File: src/rtl/multicycle_maindec_if.sv
// -----------------------------------------------------------------------------
// multicycle_maindec_if
//
// Memory request/ready handshake between the multicycle control FSM and the
// unified instruction/data memory.
//
//   mem_req   : FSM -> memory, a request is outstanding this cycle
//   iord      : FSM -> memory, address select (0 = PC, 1 = ALUOut)
//   memwrite  : FSM -> memory, the outstanding request is a write
//   mem_ready : memory -> FSM, the current request completes this cycle
//
// Modports:
//   master : the control FSM side
//   slave  : the memory side
// -----------------------------------------------------------------------------
interface multicycle_maindec_if;
    logic mem_req;
    logic iord;
    logic memwrite;
    logic mem_ready;

    modport master (
        output mem_req,
        output iord,
        output memwrite,
        input  mem_ready
    );

    modport slave (
        input  mem_req,
        input  iord,
        input  memwrite,
        output mem_ready
    );
endinterface

File: src/rtl/multicycle_maindec.sv
// -----------------------------------------------------------------------------
// multicycle_maindec
//
// Multicycle control FSM for the 32-bit MIPS CPU. Sequences R-type, JR, LW,
// SW, BEQ, ADDI, J and JAL over 3-5 states. Memory accesses (instruction fetch,
// load, store) use a request/ready handshake guarded by a watchdog: an access
// may last at most MAX_WAIT+1 cycles, otherwise the FSM parks in HALT with
// memerr set.
//
// Parameters:
//   MAX_WAIT : maximum wait cycles tolerated on one memory access (>= 1)
//   SW_W     : state register width (>= 4, HALT is encoded as 15)
//
// Ports:
//   clk      : system clock, rising edge
//   reset    : asynchronous, active-low reset
//   mem      : memory handshake (mem_req, iord, memwrite, mem_ready)
//   op       : instruction opcode from the instruction register
//   funct    : function field from the instruction register
//   zero     : ALU zero flag
//   irwrite, regdst, memtoreg, regwrite, alusrca, alusrcb, aluop, pcsrc,
//   pcen, jr, jal : datapath controls (combinational from state)
//   instret  : one-cycle pulse when an instruction retires
//   halted, illegal, memerr : sticky status flags, cleared only by reset
//   state    : current FSM state, for debug
//
// Build option:
//   MCDEC_TRAP_EN : when defined, an unknown opcode in DECODE traps to HALT and
//                   sets illegal. When undefined, an unknown opcode retires as
//                   a NOP straight from DECODE and illegal is tied to 0.
// -----------------------------------------------------------------------------
module multicycle_maindec #(
    parameter int MAX_WAIT = 15,
    parameter int SW_W     = 4
) (
    input  logic                  clk,
    input  logic                  reset,
    multicycle_maindec_if.master  mem,
    input  logic [5:0]            op,
    input  logic [5:0]            funct,
    input  logic                  zero,
    output logic                  irwrite,
    output logic                  regdst,
    output logic                  memtoreg,
    output logic                  regwrite,
    output logic                  alusrca,
    output logic [1:0]            alusrcb,
    output logic [1:0]            aluop,
    output logic [1:0]            pcsrc,
    output logic                  pcen,
    output logic                  jr,
    output logic                  jal,
    output logic                  instret,
    output logic                  halted,
    output logic                  illegal,
    output logic                  memerr,
    output logic [SW_W-1:0]       state
);

    localparam int CNT_W = $clog2(MAX_WAIT + 1);

    // State encodings
    localparam logic [SW_W-1:0] S_FETCH  = SW_W'(0);
    localparam logic [SW_W-1:0] S_DECODE = SW_W'(1);
    localparam logic [SW_W-1:0] S_MEMADR = SW_W'(2);
    localparam logic [SW_W-1:0] S_MEMRD  = SW_W'(3);
    localparam logic [SW_W-1:0] S_MEMWB  = SW_W'(4);
    localparam logic [SW_W-1:0] S_MEMWR  = SW_W'(5);
    localparam logic [SW_W-1:0] S_RTEXEC = SW_W'(6);
    localparam logic [SW_W-1:0] S_RTWB   = SW_W'(7);
    localparam logic [SW_W-1:0] S_BEQEX  = SW_W'(8);
    localparam logic [SW_W-1:0] S_ADDIEX = SW_W'(9);
    localparam logic [SW_W-1:0] S_ADDIWB = SW_W'(10);
    localparam logic [SW_W-1:0] S_JEX    = SW_W'(11);
    localparam logic [SW_W-1:0] S_JREX   = SW_W'(12);
    localparam logic [SW_W-1:0] S_JALEX  = SW_W'(13);
    localparam logic [SW_W-1:0] S_HALT   = SW_W'(15);

    // Opcodes / function codes
    localparam logic [5:0] OP_RTYPE = 6'b000000;
    localparam logic [5:0] OP_LW    = 6'b100011;
    localparam logic [5:0] OP_SW    = 6'b101011;
    localparam logic [5:0] OP_BEQ   = 6'b000100;
    localparam logic [5:0] OP_ADDI  = 6'b001000;
    localparam logic [5:0] OP_J     = 6'b000010;
    localparam logic [5:0] OP_JAL   = 6'b000011;
    localparam logic [5:0] FN_JR    = 6'b001000;

    // States in which mem_ready is sampled and the watchdog counts
    localparam int NUM_WAIT_STATES = 3;
    localparam logic [SW_W-1:0] WAIT_STATES [NUM_WAIT_STATES] = '{S_FETCH, S_MEMRD, S_MEMWR};

    logic [SW_W-1:0]            state_reg;
    logic [SW_W-1:0]            state_next;
    logic [CNT_W-1:0]           wait_cnt_reg;
    logic [CNT_W-1:0]           wait_cnt_next;
    logic                       halted_reg;
    logic                       memerr_reg;
    logic [NUM_WAIT_STATES-1:0] in_wait;
    logic                       mem_wait;
    logic                       wd_limit;
    logic                       wd_expire;
    logic                       op_legal;
    logic                       mem_req_c;
    logic                       iord_c;
    logic                       memwrite_c;

    // -------------------------------------------------------------------------
    // Decode helpers
    // -------------------------------------------------------------------------
    genvar gi;
    generate
        for (gi = 0; gi < NUM_WAIT_STATES; gi++) begin : g_wait_decode
            assign in_wait[gi] = (state_reg == WAIT_STATES[gi]);
        end
    endgenerate

    assign mem_wait = |in_wait;
    assign wd_limit = (wait_cnt_reg == CNT_W'(MAX_WAIT));

    always_comb begin
        op_legal = 1'b0;
        case (op)
            OP_RTYPE, OP_LW, OP_SW, OP_BEQ,
            OP_ADDI, OP_J, OP_JAL: op_legal = 1'b1;
            default:               op_legal = 1'b0;
        endcase
    end

    // -------------------------------------------------------------------------
    // State register, watchdog counter and sticky flags
    // -------------------------------------------------------------------------
    always_ff @(posedge clk or negedge reset) begin
        if (!reset) begin
            state_reg    <= S_FETCH;
            wait_cnt_reg <= '0;
            halted_reg   <= 1'b0;
            memerr_reg   <= 1'b0;
        end else begin
            state_reg    <= state_next;
            wait_cnt_reg <= wait_cnt_next;
            if (state_next == S_HALT) begin
                halted_reg <= 1'b1;
            end
            if (wd_expire) begin
                memerr_reg <= 1'b1;
            end
        end
    end

`ifdef MCDEC_TRAP_EN
    logic illegal_reg;

    always_ff @(posedge clk or negedge reset) begin
        if (!reset) begin
            illegal_reg <= 1'b0;
        end else if (state_reg == S_DECODE && !op_legal) begin
            illegal_reg <= 1'b1;
        end
    end

    assign illegal = illegal_reg;
`else
    assign illegal = 1'b0;
`endif

    assign halted = halted_reg;
    assign memerr = memerr_reg;
    assign state  = state_reg;

    // -------------------------------------------------------------------------
    // Watchdog: any state change restarts the count, so it is zero on entry to
    // each wait state. It never wraps because hitting the limit leaves the
    // wait state.
    // -------------------------------------------------------------------------
    always_comb begin
        wait_cnt_next = wait_cnt_reg;
        if (state_next != state_reg) begin
            wait_cnt_next = '0;
        end else if (mem_wait && !mem.mem_ready) begin
            wait_cnt_next = wait_cnt_reg + CNT_W'(1);
        end
    end

    // -------------------------------------------------------------------------
    // Next-state logic
    // -------------------------------------------------------------------------
    always_comb begin
        state_next = state_reg;
        wd_expire  = 1'b0;
        case (state_reg)
            S_FETCH: begin
                if (mem.mem_ready) begin
                    state_next = S_DECODE;
                end else if (wd_limit) begin
                    state_next = S_HALT;
                    wd_expire  = 1'b1;
                end
            end
            S_DECODE: begin
                case (op)
                    OP_LW, OP_SW: state_next = S_MEMADR;
                    OP_RTYPE:     state_next = (funct == FN_JR) ? S_JREX : S_RTEXEC;
                    OP_BEQ:       state_next = S_BEQEX;
                    OP_ADDI:      state_next = S_ADDIEX;
                    OP_J:         state_next = S_JEX;
                    OP_JAL:       state_next = S_JALEX;
`ifdef MCDEC_TRAP_EN
                    default:      state_next = S_HALT;
`else
                    default:      state_next = S_FETCH;
`endif
                endcase
            end
            // Only LW and SW reach MEMADR; the IR is stable across the sequence.
            S_MEMADR: state_next = (op == OP_SW) ? S_MEMWR : S_MEMRD;
            S_MEMRD, S_MEMWR: begin
                if (mem.mem_ready) begin
                    state_next = (state_reg == S_MEMRD) ? S_MEMWB : S_FETCH;
                end else if (wd_limit) begin
                    state_next = S_HALT;
                    wd_expire  = 1'b1;
                end
            end
            S_RTEXEC: state_next = S_RTWB;
            S_ADDIEX: state_next = S_ADDIWB;
            S_MEMWB, S_RTWB, S_BEQEX, S_ADDIWB,
            S_JEX, S_JREX, S_JALEX: state_next = S_FETCH;
            S_HALT:   state_next = S_HALT;
            // Unused encodings recover to FETCH.
            default:  state_next = S_FETCH;
        endcase
    end

    // -------------------------------------------------------------------------
    // Output logic. Everything is held at 0 while reset is asserted, so a reset
    // mid-instruction produces no stray request or retire pulse.
    // -------------------------------------------------------------------------
    always_comb begin
        mem_req_c  = 1'b0;
        iord_c     = 1'b0;
        memwrite_c = 1'b0;
        irwrite    = 1'b0;
        regdst     = 1'b0;
        memtoreg   = 1'b0;
        regwrite   = 1'b0;
        alusrca    = 1'b0;
        alusrcb    = 2'b00;
        aluop      = 2'b00;
        pcsrc      = 2'b00;
        pcen       = 1'b0;
        jr         = 1'b0;
        jal        = 1'b0;
        instret    = 1'b0;
        if (reset) begin
            case (state_reg)
                S_FETCH: begin
                    mem_req_c = 1'b1;
                    alusrcb   = 2'b01;
                    irwrite   = mem.mem_ready;
                    pcen      = mem.mem_ready;
                end
                S_DECODE: begin
                    alusrcb = 2'b11;
`ifdef MCDEC_TRAP_EN
                    // A trapped opcode never retires.
                    instret = 1'b0;
`else
                    // Unknown opcode retires as a NOP directly from DECODE.
                    instret = !op_legal;
`endif
                end
                S_MEMADR: begin
                    alusrca = 1'b1;
                    alusrcb = 2'b10;
                end
                S_MEMRD: begin
                    mem_req_c = 1'b1;
                    iord_c    = 1'b1;
                end
                S_MEMWB: begin
                    regwrite = 1'b1;
                    memtoreg = 1'b1;
                    instret  = 1'b1;
                end
                S_MEMWR: begin
                    mem_req_c  = 1'b1;
                    iord_c     = 1'b1;
                    memwrite_c = 1'b1;
                    instret    = mem.mem_ready;
                end
                S_RTEXEC: begin
                    alusrca = 1'b1;
                    aluop   = 2'b10;
                end
                S_RTWB: begin
                    regdst   = 1'b1;
                    regwrite = 1'b1;
                    instret  = 1'b1;
                end
                S_BEQEX: begin
                    alusrca = 1'b1;
                    aluop   = 2'b01;
                    pcsrc   = 2'b01;
                    pcen    = zero;
                    instret = 1'b1;
                end
                S_ADDIEX: begin
                    alusrca = 1'b1;
                    alusrcb = 2'b10;
                end
                S_ADDIWB: begin
                    regwrite = 1'b1;
                    instret  = 1'b1;
                end
                S_JEX: begin
                    pcsrc   = 2'b10;
                    pcen    = 1'b1;
                    instret = 1'b1;
                end
                S_JREX: begin
                    pcsrc   = 2'b11;
                    pcen    = 1'b1;
                    jr      = 1'b1;
                    instret = 1'b1;
                end
                // The datapath writes PC+4 into $31 alongside the jump.
                S_JALEX: begin
                    pcsrc    = 2'b10;
                    pcen     = 1'b1;
                    jal      = 1'b1;
                    regwrite = 1'b1;
                    instret  = 1'b1;
                end
                default: begin
                    // HALT and unused encodings drive nothing.
                    instret = 1'b0;
                end
            endcase
        end
    end

    assign mem.mem_req  = mem_req_c;
    assign mem.iord     = iord_c;
    assign mem.memwrite = memwrite_c;

endmodule

File: src/flat_wrapper.sv
// flat-port wrapper written by rule: the top's interface ports become plain ports
module multicycle_maindec_flat 
#(
    parameter int MAX_WAIT = 15,
    parameter int SW_W     = 4
)
  (clk, reset, op, funct, zero, irwrite, regdst, memtoreg, regwrite, alusrca, alusrcb, aluop, pcsrc, pcen, jr, jal, instret, halted, illegal, memerr, state, mem_mem_req, mem_iord, mem_memwrite, mem_mem_ready);
  multicycle_maindec_if mem_i ();
  input  logic clk;
  input  logic reset;
  input  logic [5:0] op;
  input  logic [5:0] funct;
  input  logic zero;
  output logic irwrite;
  output logic regdst;
  output logic memtoreg;
  output logic regwrite;
  output logic alusrca;
  output logic [1:0] alusrcb;
  output logic [1:0] aluop;
  output logic [1:0] pcsrc;
  output logic pcen;
  output logic jr;
  output logic jal;
  output logic instret;
  output logic halted;
  output logic illegal;
  output logic memerr;
  output logic [SW_W-1:0] state;
  output wire logic [$bits(mem_i.mem_req)-1:0] mem_mem_req;
  output wire logic [$bits(mem_i.iord)-1:0] mem_iord;
  output wire logic [$bits(mem_i.memwrite)-1:0] mem_memwrite;
  input wire logic [$bits(mem_i.mem_ready)-1:0] mem_mem_ready;
  assign mem_mem_req = mem_i.mem_req;
  assign mem_iord = mem_i.iord;
  assign mem_memwrite = mem_i.memwrite;
  assign mem_i.mem_ready = mem_mem_ready;
  multicycle_maindec #(.MAX_WAIT(MAX_WAIT), .SW_W(SW_W)) u_core (.clk(clk), .reset(reset), .mem(mem_i), .op(op), .funct(funct), .zero(zero), .irwrite(irwrite), .regdst(regdst), .memtoreg(memtoreg), .regwrite(regwrite), .alusrca(alusrca), .alusrcb(alusrcb), .aluop(aluop), .pcsrc(pcsrc), .pcen(pcen), .jr(jr), .jal(jal), .instret(instret), .halted(halted), .illegal(illegal), .memerr(memerr), .state(state));
endmodule
File: config.mk
export PLATFORM = asap7
export DESIGN_NAME = multicycle_maindec_flat
export DESIGN_NICKNAME = d
export VERILOG_FILES = /design/src/rtl/multicycle_maindec_if.sv /design/src/rtl/multicycle_maindec.sv /design/src/flat_wrapper.sv
export SDC_FILE = /design/constraint.sdc
export NUM_CORES = 1
export LEC_CHECK = 0
export ABC_AREA = 1
export BUFFER_PORTS_ARGS = -buffer_cell BUFx2_ASAP7_75t_R
export CORE_MARGIN = 1
export CORE_UTILIZATION = 55
export CORNER = TC
export DETAILED_ROUTE_END_ITERATION = 7
export PLACE_DENSITY = 0.79
export SLEW_MARGIN = 30
export SYNTH_ARGS = -nofsm -noshare
export SYNTH_HDL_FRONTEND = slang
export SYNTH_SLANG_ARGS = --single-unit
File: constraint.sdc
# times in ps, capacitances in fF
create_clock -name clk -period 350 [get_ports clk]
set_input_delay 35 -clock clk [delete_from_list [all_inputs] [get_ports clk]]
set_output_delay 35 -clock clk [all_outputs]
set_load 5 [all_outputs]
* After elaboration in Yosys (flattened, before gate mapping)
Index checks and enable logic that the tools add are counted.
Storage, ports and cells: bits in registers 10, bits of input ports 16, output and inout port bits 25, word-level logic and storage cells 89
Operators by class: add/sub/neg operators 1, equality and inequality tests 24, mux-type cells 44, reduce and logical (&&, ||, !) cells 16
Operators with widths (count):
- equality test 4 bit, second input constant | 9
- one-hot mux 4 bit (7 select lines) | 1
- 2-to-1 mux 1 bit | 26
- 2-to-1 mux 4 bit | 6
- one-hot mux 4 bit (6 select lines) | 1
- equality test 4 x 3 -> 1 bit, second input constant | 4
- OR reduction 7 bit | 2
- equality test 6 x 2 -> 1 bit, second input constant | 2
- equality test 6 x 4 -> 1 bit, second input constant | 2
- equality test 6 bit, second input constant | 2
- one-hot mux 2 bit (3 select lines) | 2
- equality test 4 x 2 -> 1 bit, second input constant | 2
- OR reduction 2 bit | 4
- OR reduction 4 bit | 2
- equality test 6 x 3 -> 1 bit, second input constant | 1
- zero test 6 bit | 1
- 2-to-1 mux 2 bit | 3
- 2-to-1 mux 3 bit | 2
- one-hot mux 1 bit (3 select lines) | 2
- OR reduction 3 bit | 2
- adder 4 x 1 -> 4 bit, second input constant | 1
- equality test 4 x 1 -> 1 bit, second input constant | 1
- zero test 4 bit | 1
- != test 4 bit | 1
- 4 further kinds | 5

* Logic depth before layout (Yosys ltp)
Gate-level depths: netlist of the first run.
word-level depth 6, mapped depth 12, depth with buffers taken out 11

* Worst setup path before layout of the first run
OpenSTA, ideal clock, no wires.
kind reg-to-reg, from register u_core.state_reg[3] (netlist: u_core.state[3]), to register u_core.wait_cnt_reg[0], arrival 266.7 ps, data required time 327.0 ps, path slack 60.3 ps, cell stages (with the launch flop) 13, buffers on the path 1, path through DFFASRHQNx1 -> BUFx6f -> NAND2x2 -> INVx4 -> NAND2x2 -> NAND2x1 -> NAND2x1 -> INVx1 -> NAND2x1 -> NAND3x1 -> NAND2x2 -> NAND3x2 -> NOR2x2
On the way: cells in the longest elaborated chain, start to end 6, elaborated cells on any way between the ends 19
RTL lines:
- start: declaration | RTL line multicycle_maindec.sv:93 | logic [SW_W-1:0] state_reg;
- start signal: assignment | RTL line multicycle_maindec.sv:140 | state_reg <= state_next;
- equality test 4 x 2 -> 1 bit | RTL line multicycle_maindec.sv:114, multicycle_maindec.sv:191, multicycle_maindec.sv:219
- 2-to-1 mux 3 bit | RTL line multicycle_maindec.sv:219 | state_next = (state_reg == S_MEMRD) ? S_MEMWB : S_FETCH;
- 2-to-1 mux 4 bit | RTL line multicycle_maindec.sv:218 | if (mem.mem_ready) begin
- one-hot mux 4 bit (7 select lines) | RTL line multicycle_maindec.sv:191 | case (state_reg)
- != test 4 bit | RTL line multicycle_maindec.sv:178 | if (state_next != state_reg) begin
- 2-to-1 mux 4 bit or nonzero test 2 bit (tied branches)
- end signal: assignment | RTL line multicycle_maindec.sv:141 | wait_cnt_reg <= wait_cnt_next;
- end: declaration | RTL line multicycle_maindec.sv:95 | logic [CNT_W-1:0] wait_cnt_reg;
Several ways; a longest one is shown, not always the timed one. A chain may end at the register's enable or synchronous reset.

* Worst setup path in the final report of the first run
from register u_core.state_reg[2] (netlist: u_core.state[2]), to output port instret
On the way: cells in the longest elaborated chain, start to end 4, elaborated cells on any way between the ends 12
RTL lines:
- equality test 4 x 3 -> 1 bit or equality test 4 bit (tied branches) | RTL line multicycle_maindec.sv:256 | case (state_reg)
- OR reduction 7 bit (no line)
- one-hot mux 1 bit (3 select lines) (*) | RTL line multicycle_maindec.sv:256
- 2-to-1 mux 1 bit (*) | RTL line multicycle_maindec.sv:255 | if (reset) begin
- end: declaration | RTL line flat_wrapper.sv:25 | output logic instret;
Mark *: on every way between the ends. The rest lies on a longest branch, timed or not.

==> results of run 1 <==
power breakdown:
group	total, W	internal, W	switching [W]
Sequential	0.0000448	0.0000365	0.00000825
Combinational	0.000304	0.000108	0.000196
Clock	0.0000299	0.0000182	0.0000117
Total	0.000379	0.000163	0.000216
routing by layer:
layer	track usage, %	vias up
M5	1.418	0
M4	2.396	17
M6	0	0
M3	18.08	85
M2	17.58	880
M1	-	690
M7	0	-
per-stage QoR:
stage          area (um2)   power, W  utilization, %
3_3_place_gp        25.81  0.0003287           69.96
4_1_cts             26.35  0.0003611           71.42
6_report            27.00  0.0003786           73.20
2_1_floorplan       21.97  0.0002945               -
3_5_place_dp        25.81  0.0003300           69.96
5_1_grt             27.00  0.0003924           73.20
logic make-up (layout without fill, tap and decap cells):
| group | after synthesis | after routing | share of synthesized area [%] |
|---|---|---|---|
| buf+inv | 34 | 83 | 10.20 |
| flops | 10 | 10 | 17.57 |
| other cells | 2 | 11 | 0.4054 |
| compound gates | 27 | 27 | 14.86 |
| xor+xnor | 4 | 4 | 2.973 |
| simple gates | 113 | 113 | 53.99 |
timing repair:
action / CTS / global route
pin swaps: 0 / 2
setup buffers: 1 / 6
hold buffers: 0 / 0
resized for setup: 0 / 2
setup endpoints to repair: 1 / 1
final cells by class:
class                           count  area share (%)
Timing Repair Buffer               51           14.90
Tie cell                           11           1.782
Multi-Input combinational cell    144           57.61
Clock buffer                        4           1.458
Sequential cell                    10           14.04
Inverter                           28           5.454
Tap cell                           44           4.752
cells in the mapped netlist (all sizes together):
library cell / n
AND3: 10
OA22: 1
XOR2: 3
TIELO: 1
NOR2: 45
OAI21: 7
NAND3: 5
NOR3: 1
NAND2: 35
AND2: 13
OAI22: 1
BUF: 6
OA21: 1
OR3: 4
INV: 28
AOI21: 6
OA211: 1
AO21: 6
AOI211: 3
AO22: 1
DFFASRHQN: 10
XNOR2: 1
TIEHI: 1
path summary, 6_finish.rpt:
path                            cells past startpoint  slack, ps                                 end
worst max-delay path                                7         10                             instret
worst min-delay path                                1          4  u_core.wait_cnt_reg[3]$_DFFE_PN0P_
worst max register to register                     10         23  u_core.wait_cnt_reg[3]$_DFFE_PN0P_
worst min register to register                      1         55           u_core.memerr$_DFFE_PN0P_
max in group asynchronous                           1        323           u_core.state[2]$_DFF_PN0_
min in group clk                                    4         55           u_core.memerr$_DFFE_PN0P_
worst max-delay path, stage by stage, from the launching register on:
cell and delay, ps:
DFFASRHQNx1 90, BUFx3 36, NOR2x2 15, AO21x1 23
AOI211x1 14, OA211x2 47, AOI21x1 13, BUFx3 25
==> reports/results.ini, run 1 <==
[detailed_routing]
m4_length_um = 40
wl_m3_um = 231
drt-wirelength-per-cell_um = 1.507
highest_layer = M5
drt-total-wl_um = 440
vias_per_cell = 5.726
drc = 0
ant_nets = 0
num_vias = 1672
m2Wirelength_um = 159
drt_iter0_markers = 32
first_pass_iters = 2

[worst_setup_path]
cp.arrival_ps = 305
critical_path_class = flip-flop to output pin
end_kind = output pin
crit_required_ps = 315
cp-start-kind = flip-flop
r2r_start = u_core.state[2]$_DFF_PN0_
startpoint = u_core.state[2]$_DFF_PN0_
path_max_fanout = 5

[cells_and_area]
seqCellArea_um2 = 3.791
n_fill_cell = 209
layout_commonest_cell = BUFx2
drive_gt1_share_pct = 42.34
syn2layout_area_growth_pct = 25.14
nNetsFinal = 265
final_cell_mix = BUFx2 (41), NOR2x1 (34), NAND2x1 (27)
multi_input_area_um2 = 15.56
antennaDiodeCount = 0
stdcell_count = 292

[sta]
tightest_slew_ps = 86.89
drv_slew = 0
final_hold_viol_count = 0
max_slew_margin_pct = 72.85
finClkSkew_ps = 2.477
fin_crit_ps = 339.9
finalSetupViolCount = 0
worst_slack_ps = 10.11
period_share_pct = 97.11
max_clock_freq_mhz = 2942
setup_tns_ps = 0
hold_ws_ps = 4.460

[logic_synthesis]
syn_area_um2 = 21.58
synth_area_leaders = DFFASRHQNx1 (18%), NOR2x1 (14%), NAND2x1 (11%)
avgSynthCellArea_um2 = 0.1136
yosysTopAreaCellShare_pct = 17.57
ys_seq_area_share_pct = 17.57
yosys.cell_types.count = 31
ys_warn_count = 1
synth-seq-cells = 10
syn_inst = 190
synth_largest_area_cell = DFFASRHQNx1

[outcome]
status = finished, final reports clean

[pwr]
vdd_drop_max_mv = 4.970
p_per_area_nw_per_um2 = 14020
leakagePower_nw = 23.33

[die]
die-area_um2 = 68.28
rows = 22
core_um2 = 36.89
start_util_pct = 58.50
ios = 41
die_w_um = 8.263
die_y_um = 8.263

[min_path]
hp-class = input pin to async pin

[placed_design]
port_buffers = 39
place_inst = 281
place_hpwl_um = 383.1
gp_congestion = 0.5180
post-place-ws_ps = 28.87

[cts]
insertion_delay_ps = 40
cts.path.max_buffers = 2
htree_levels = 1
clkSinkCount = 10
cts-root-buf = BUFx2
numCtsBuffers = 3
cts_tree = done
path_clk_slew_ps = 20

[global_route]
grt_pass1_wl_um = 714
grt_overflow_total = 0
first_global_vias = 1620
grt_max_degree = 23
grt_use_total_pct = 8.228

[run]
max_cap_violations = 0

(Power assumes the default switching activity.)
==> run 2, diff against run 1 <==
--- a/config.mk
+++ b/config.mk
@@ -6,12 +6,12 @@
 export NUM_CORES = 1
 export LEC_CHECK = 0
 export ABC_AREA = 1
-export BUFFER_PORTS_ARGS = -buffer_cell BUFx2_ASAP7_75t_R
 export CORE_MARGIN = 1
-export CORE_UTILIZATION = 55
+export CORE_UTILIZATION = 63
 export CORNER = TC
 export DETAILED_ROUTE_END_ITERATION = 7
-export PLACE_DENSITY = 0.79
+export DONT_BUFFER_PORTS = 1
+export PLACE_DENSITY = 0.78
 export SLEW_MARGIN = 30
 export SYNTH_ARGS = -nofsm -noshare
 export SYNTH_HDL_FRONTEND = slang
==> reports/results.ini, run 2 (synthesis results as in run 1) <==
[worst_setup_path]
cp-start-kind = flip-flop  ; unchanged
slowest_delay_ps = 90  ; about the same
cp.arrival_ps = 301  ; was 305 ps
crit_required_ps = 315  ; about the same
critical_path_class = flip-flop to output pin  ; unchanged
crit_slowest_cell = DFFASRHQNx1  ; unchanged
end_kind = output pin  ; unchanged
path_max_fanout = 5  ; unchanged
crit_chain = BUFx3, NOR2x2, AO21x1, AOI211x1, OA211x2, AOI21x1  ; was BUFx3, NOR2x2, AO21x1, AOI211x1, OA211x2, AOI21x1, BUFx3

[cells_and_area]
nNetsFinal = 227  ; was 265
antennaDiodeCount = 0  ; unchanged
fin_area_um2 = 24.03  ; was 27.00 um2
syn2layout_area_growth_pct = 11.35  ; was 25.14%
layout_commonest_cell = NOR2x1  ; was BUFx2
drive_gt1_share_pct = 31.43  ; was 42.34%
final_cell_mix = NOR2x1 (34), NAND2x1 (28), INVx1 (20)  ; was BUFx2 (41), NOR2x1 (34), NAND2x1 (27)

[sta]
setup_tns_ps = 0  ; unchanged
finalSetupViolCount = 0  ; unchanged
fin_crit_ps = 336.2  ; was 339.9 ps
period_share_pct = 96.05  ; was 97.11%
finClkSkew_ps = 2.875  ; was 2.477 ps
max_clock_freq_mhz = 2975  ; was 2942 MHz
tightest_slew_ps = 76.26  ; was 86.89 ps
drv_slew = 0  ; unchanged
max_slew_margin_pct = 76.17  ; was 72.85%
rsz0062_at_grt = false
final_hold_viol_count = 0  ; unchanged

[die]
start_util_pct = 65.86  ; was 58.50%
die_y_um = 7.852  ; was 8.263 um
rows = 21  ; was 22
ios = 41  ; unchanged
die_w_um = 7.852  ; was 8.263 um
core_um2 = 32.76  ; was 36.89 um2
die-area_um2 = 61.65  ; was 68.28 um2

[detailed_routing]
drt-wirelength-per-cell_um = 1.643  ; was 1.507 um
drc = 0  ; unchanged
m2Wirelength_um = 129  ; was 159 um
drt_iter0_markers = 20  ; was 32
num_vias = 1512  ; was 1672
vias_per_cell = 6.000  ; was 5.726
first_pass_iters = 2  ; unchanged
highest_layer = M5  ; unchanged
wl_m3_um = 206  ; was 231 um
ant_nets = 0  ; unchanged
drt-total-wl_um = 414  ; was 440 um
m4_length_um = 52  ; was 40 um

[cts]
cts-root-buf = BUFx2  ; unchanged
path_clk_slew_ps = 20  ; about the same
numCtsBuffers = 3  ; unchanged
htree_levels = 1  ; unchanged
cts.path.max_buffers = 2  ; unchanged
insertion_delay_ps = 40  ; about the same
clkSinkCount = 10  ; unchanged
cts_tree = done  ; unchanged

[placed_design]
port_buffers = 0  ; was 39
place_hpwl_um = 363.4  ; was 383.1 um
place_area_um2 = 23.17  ; was 25.81 um2
gp_congestion = 0.5125  ; was 0.5180

[run]
max_cap_violations = 0  ; unchanged

[global_route]
grt_overflow_total = 0  ; unchanged
first_global_vias = 1514  ; was 1620
grt_max_degree = 14  ; was 23
grt_pass1_wl_um = 676  ; was 714 um
grt_use_total_pct = 8.763  ; was 8.228%

[pwr]
vdd_drop_max_mv = 11.48  ; was 4.970 mV
p_per_area_nw_per_um2 = 14570  ; was 14020 nW/um2
leakagePower_nw = 19.24  ; was 23.33 nW
finalPower_w = 0.0003500  ; was 0.0003786 W

[min_path]
hp-class = input pin to async pin  ; unchanged

[outcome]
status = finished, final reports clean  ; unchanged

[run 2: layout make-up]
class	count	area (um2)
Tie cell	11	0.4811
Tap cell	42	1.225
Multi-Input combinational cell	144	15.50
Sequential cell	10	3.791
Inverter	28	1.473
Fill cell	170	8.733
Clock buffer	4	0.3937
Timing Repair Buffer	13	1.166
[run 2: critical path: cells and delay by family, from the launching register on]
kind	cells	cell delay, ps
compound gates	4	114
buf+inv	1	35
flops	1	90
simple gates	1	19
[run 2: worst paths after layout]
path                            depth (start not counted)                       from                            endpoint  slack [ps]
worst max-delay path                                    6  u_core.state[2]$_DFF_PN0_                             instret          14
worst min-delay path                                    2                      reset           u_core.state[3]$_DFF_PN0_           8
worst max register to register                         11  u_core.state[2]$_DFF_PN0_  u_core.wait_cnt_reg[2]$_DFFE_PN0P_          22
worst min register to register                          1  u_core.memerr$_DFFE_PN0P_           u_core.memerr$_DFFE_PN0P_          55
max in group asynchronous                               2                      reset  u_core.wait_cnt_reg[1]$_DFFE_PN0P_         325
min in group clk                                        3              mem_mem_ready           u_core.memerr$_DFFE_PN0P_          31
[run 2: power breakdown]
part           internal (W)  switching [W]
clock             0.0000183      0.0000115
sequential        0.0000365     0.00000956
combinational     0.0000882       0.000186
[run 2: what timing repair did]
action                                  CTS  global route
resized for setup                         0             0
endpoints found under the setup margin    1             2
hold endpoints to repair                 10             0
hold buffers                              2             0
setup buffers                             2             1
[run 2: per-stage QoR]
step,setup WS [ps],hold WS (ps),instances,utilization [%]
finish,13.84,8.052,252,73.34
CTS,7.082,6.925,251,73.08
global route,5.904,9.774,252,73.34
detailed placement,17.11,14.08,243,70.72
global placement,22.22,14.14,243,70.72
floorplan,60.31,13.84,199,-
[run 2: layer usage]
layer  vias up  global-route usage, %
M3          88                  18.51
M4          29                  4.236
M6           0                      0
M2         781                  17.11
M7           -                      0
M1         614                      -
M5           0                  3.026
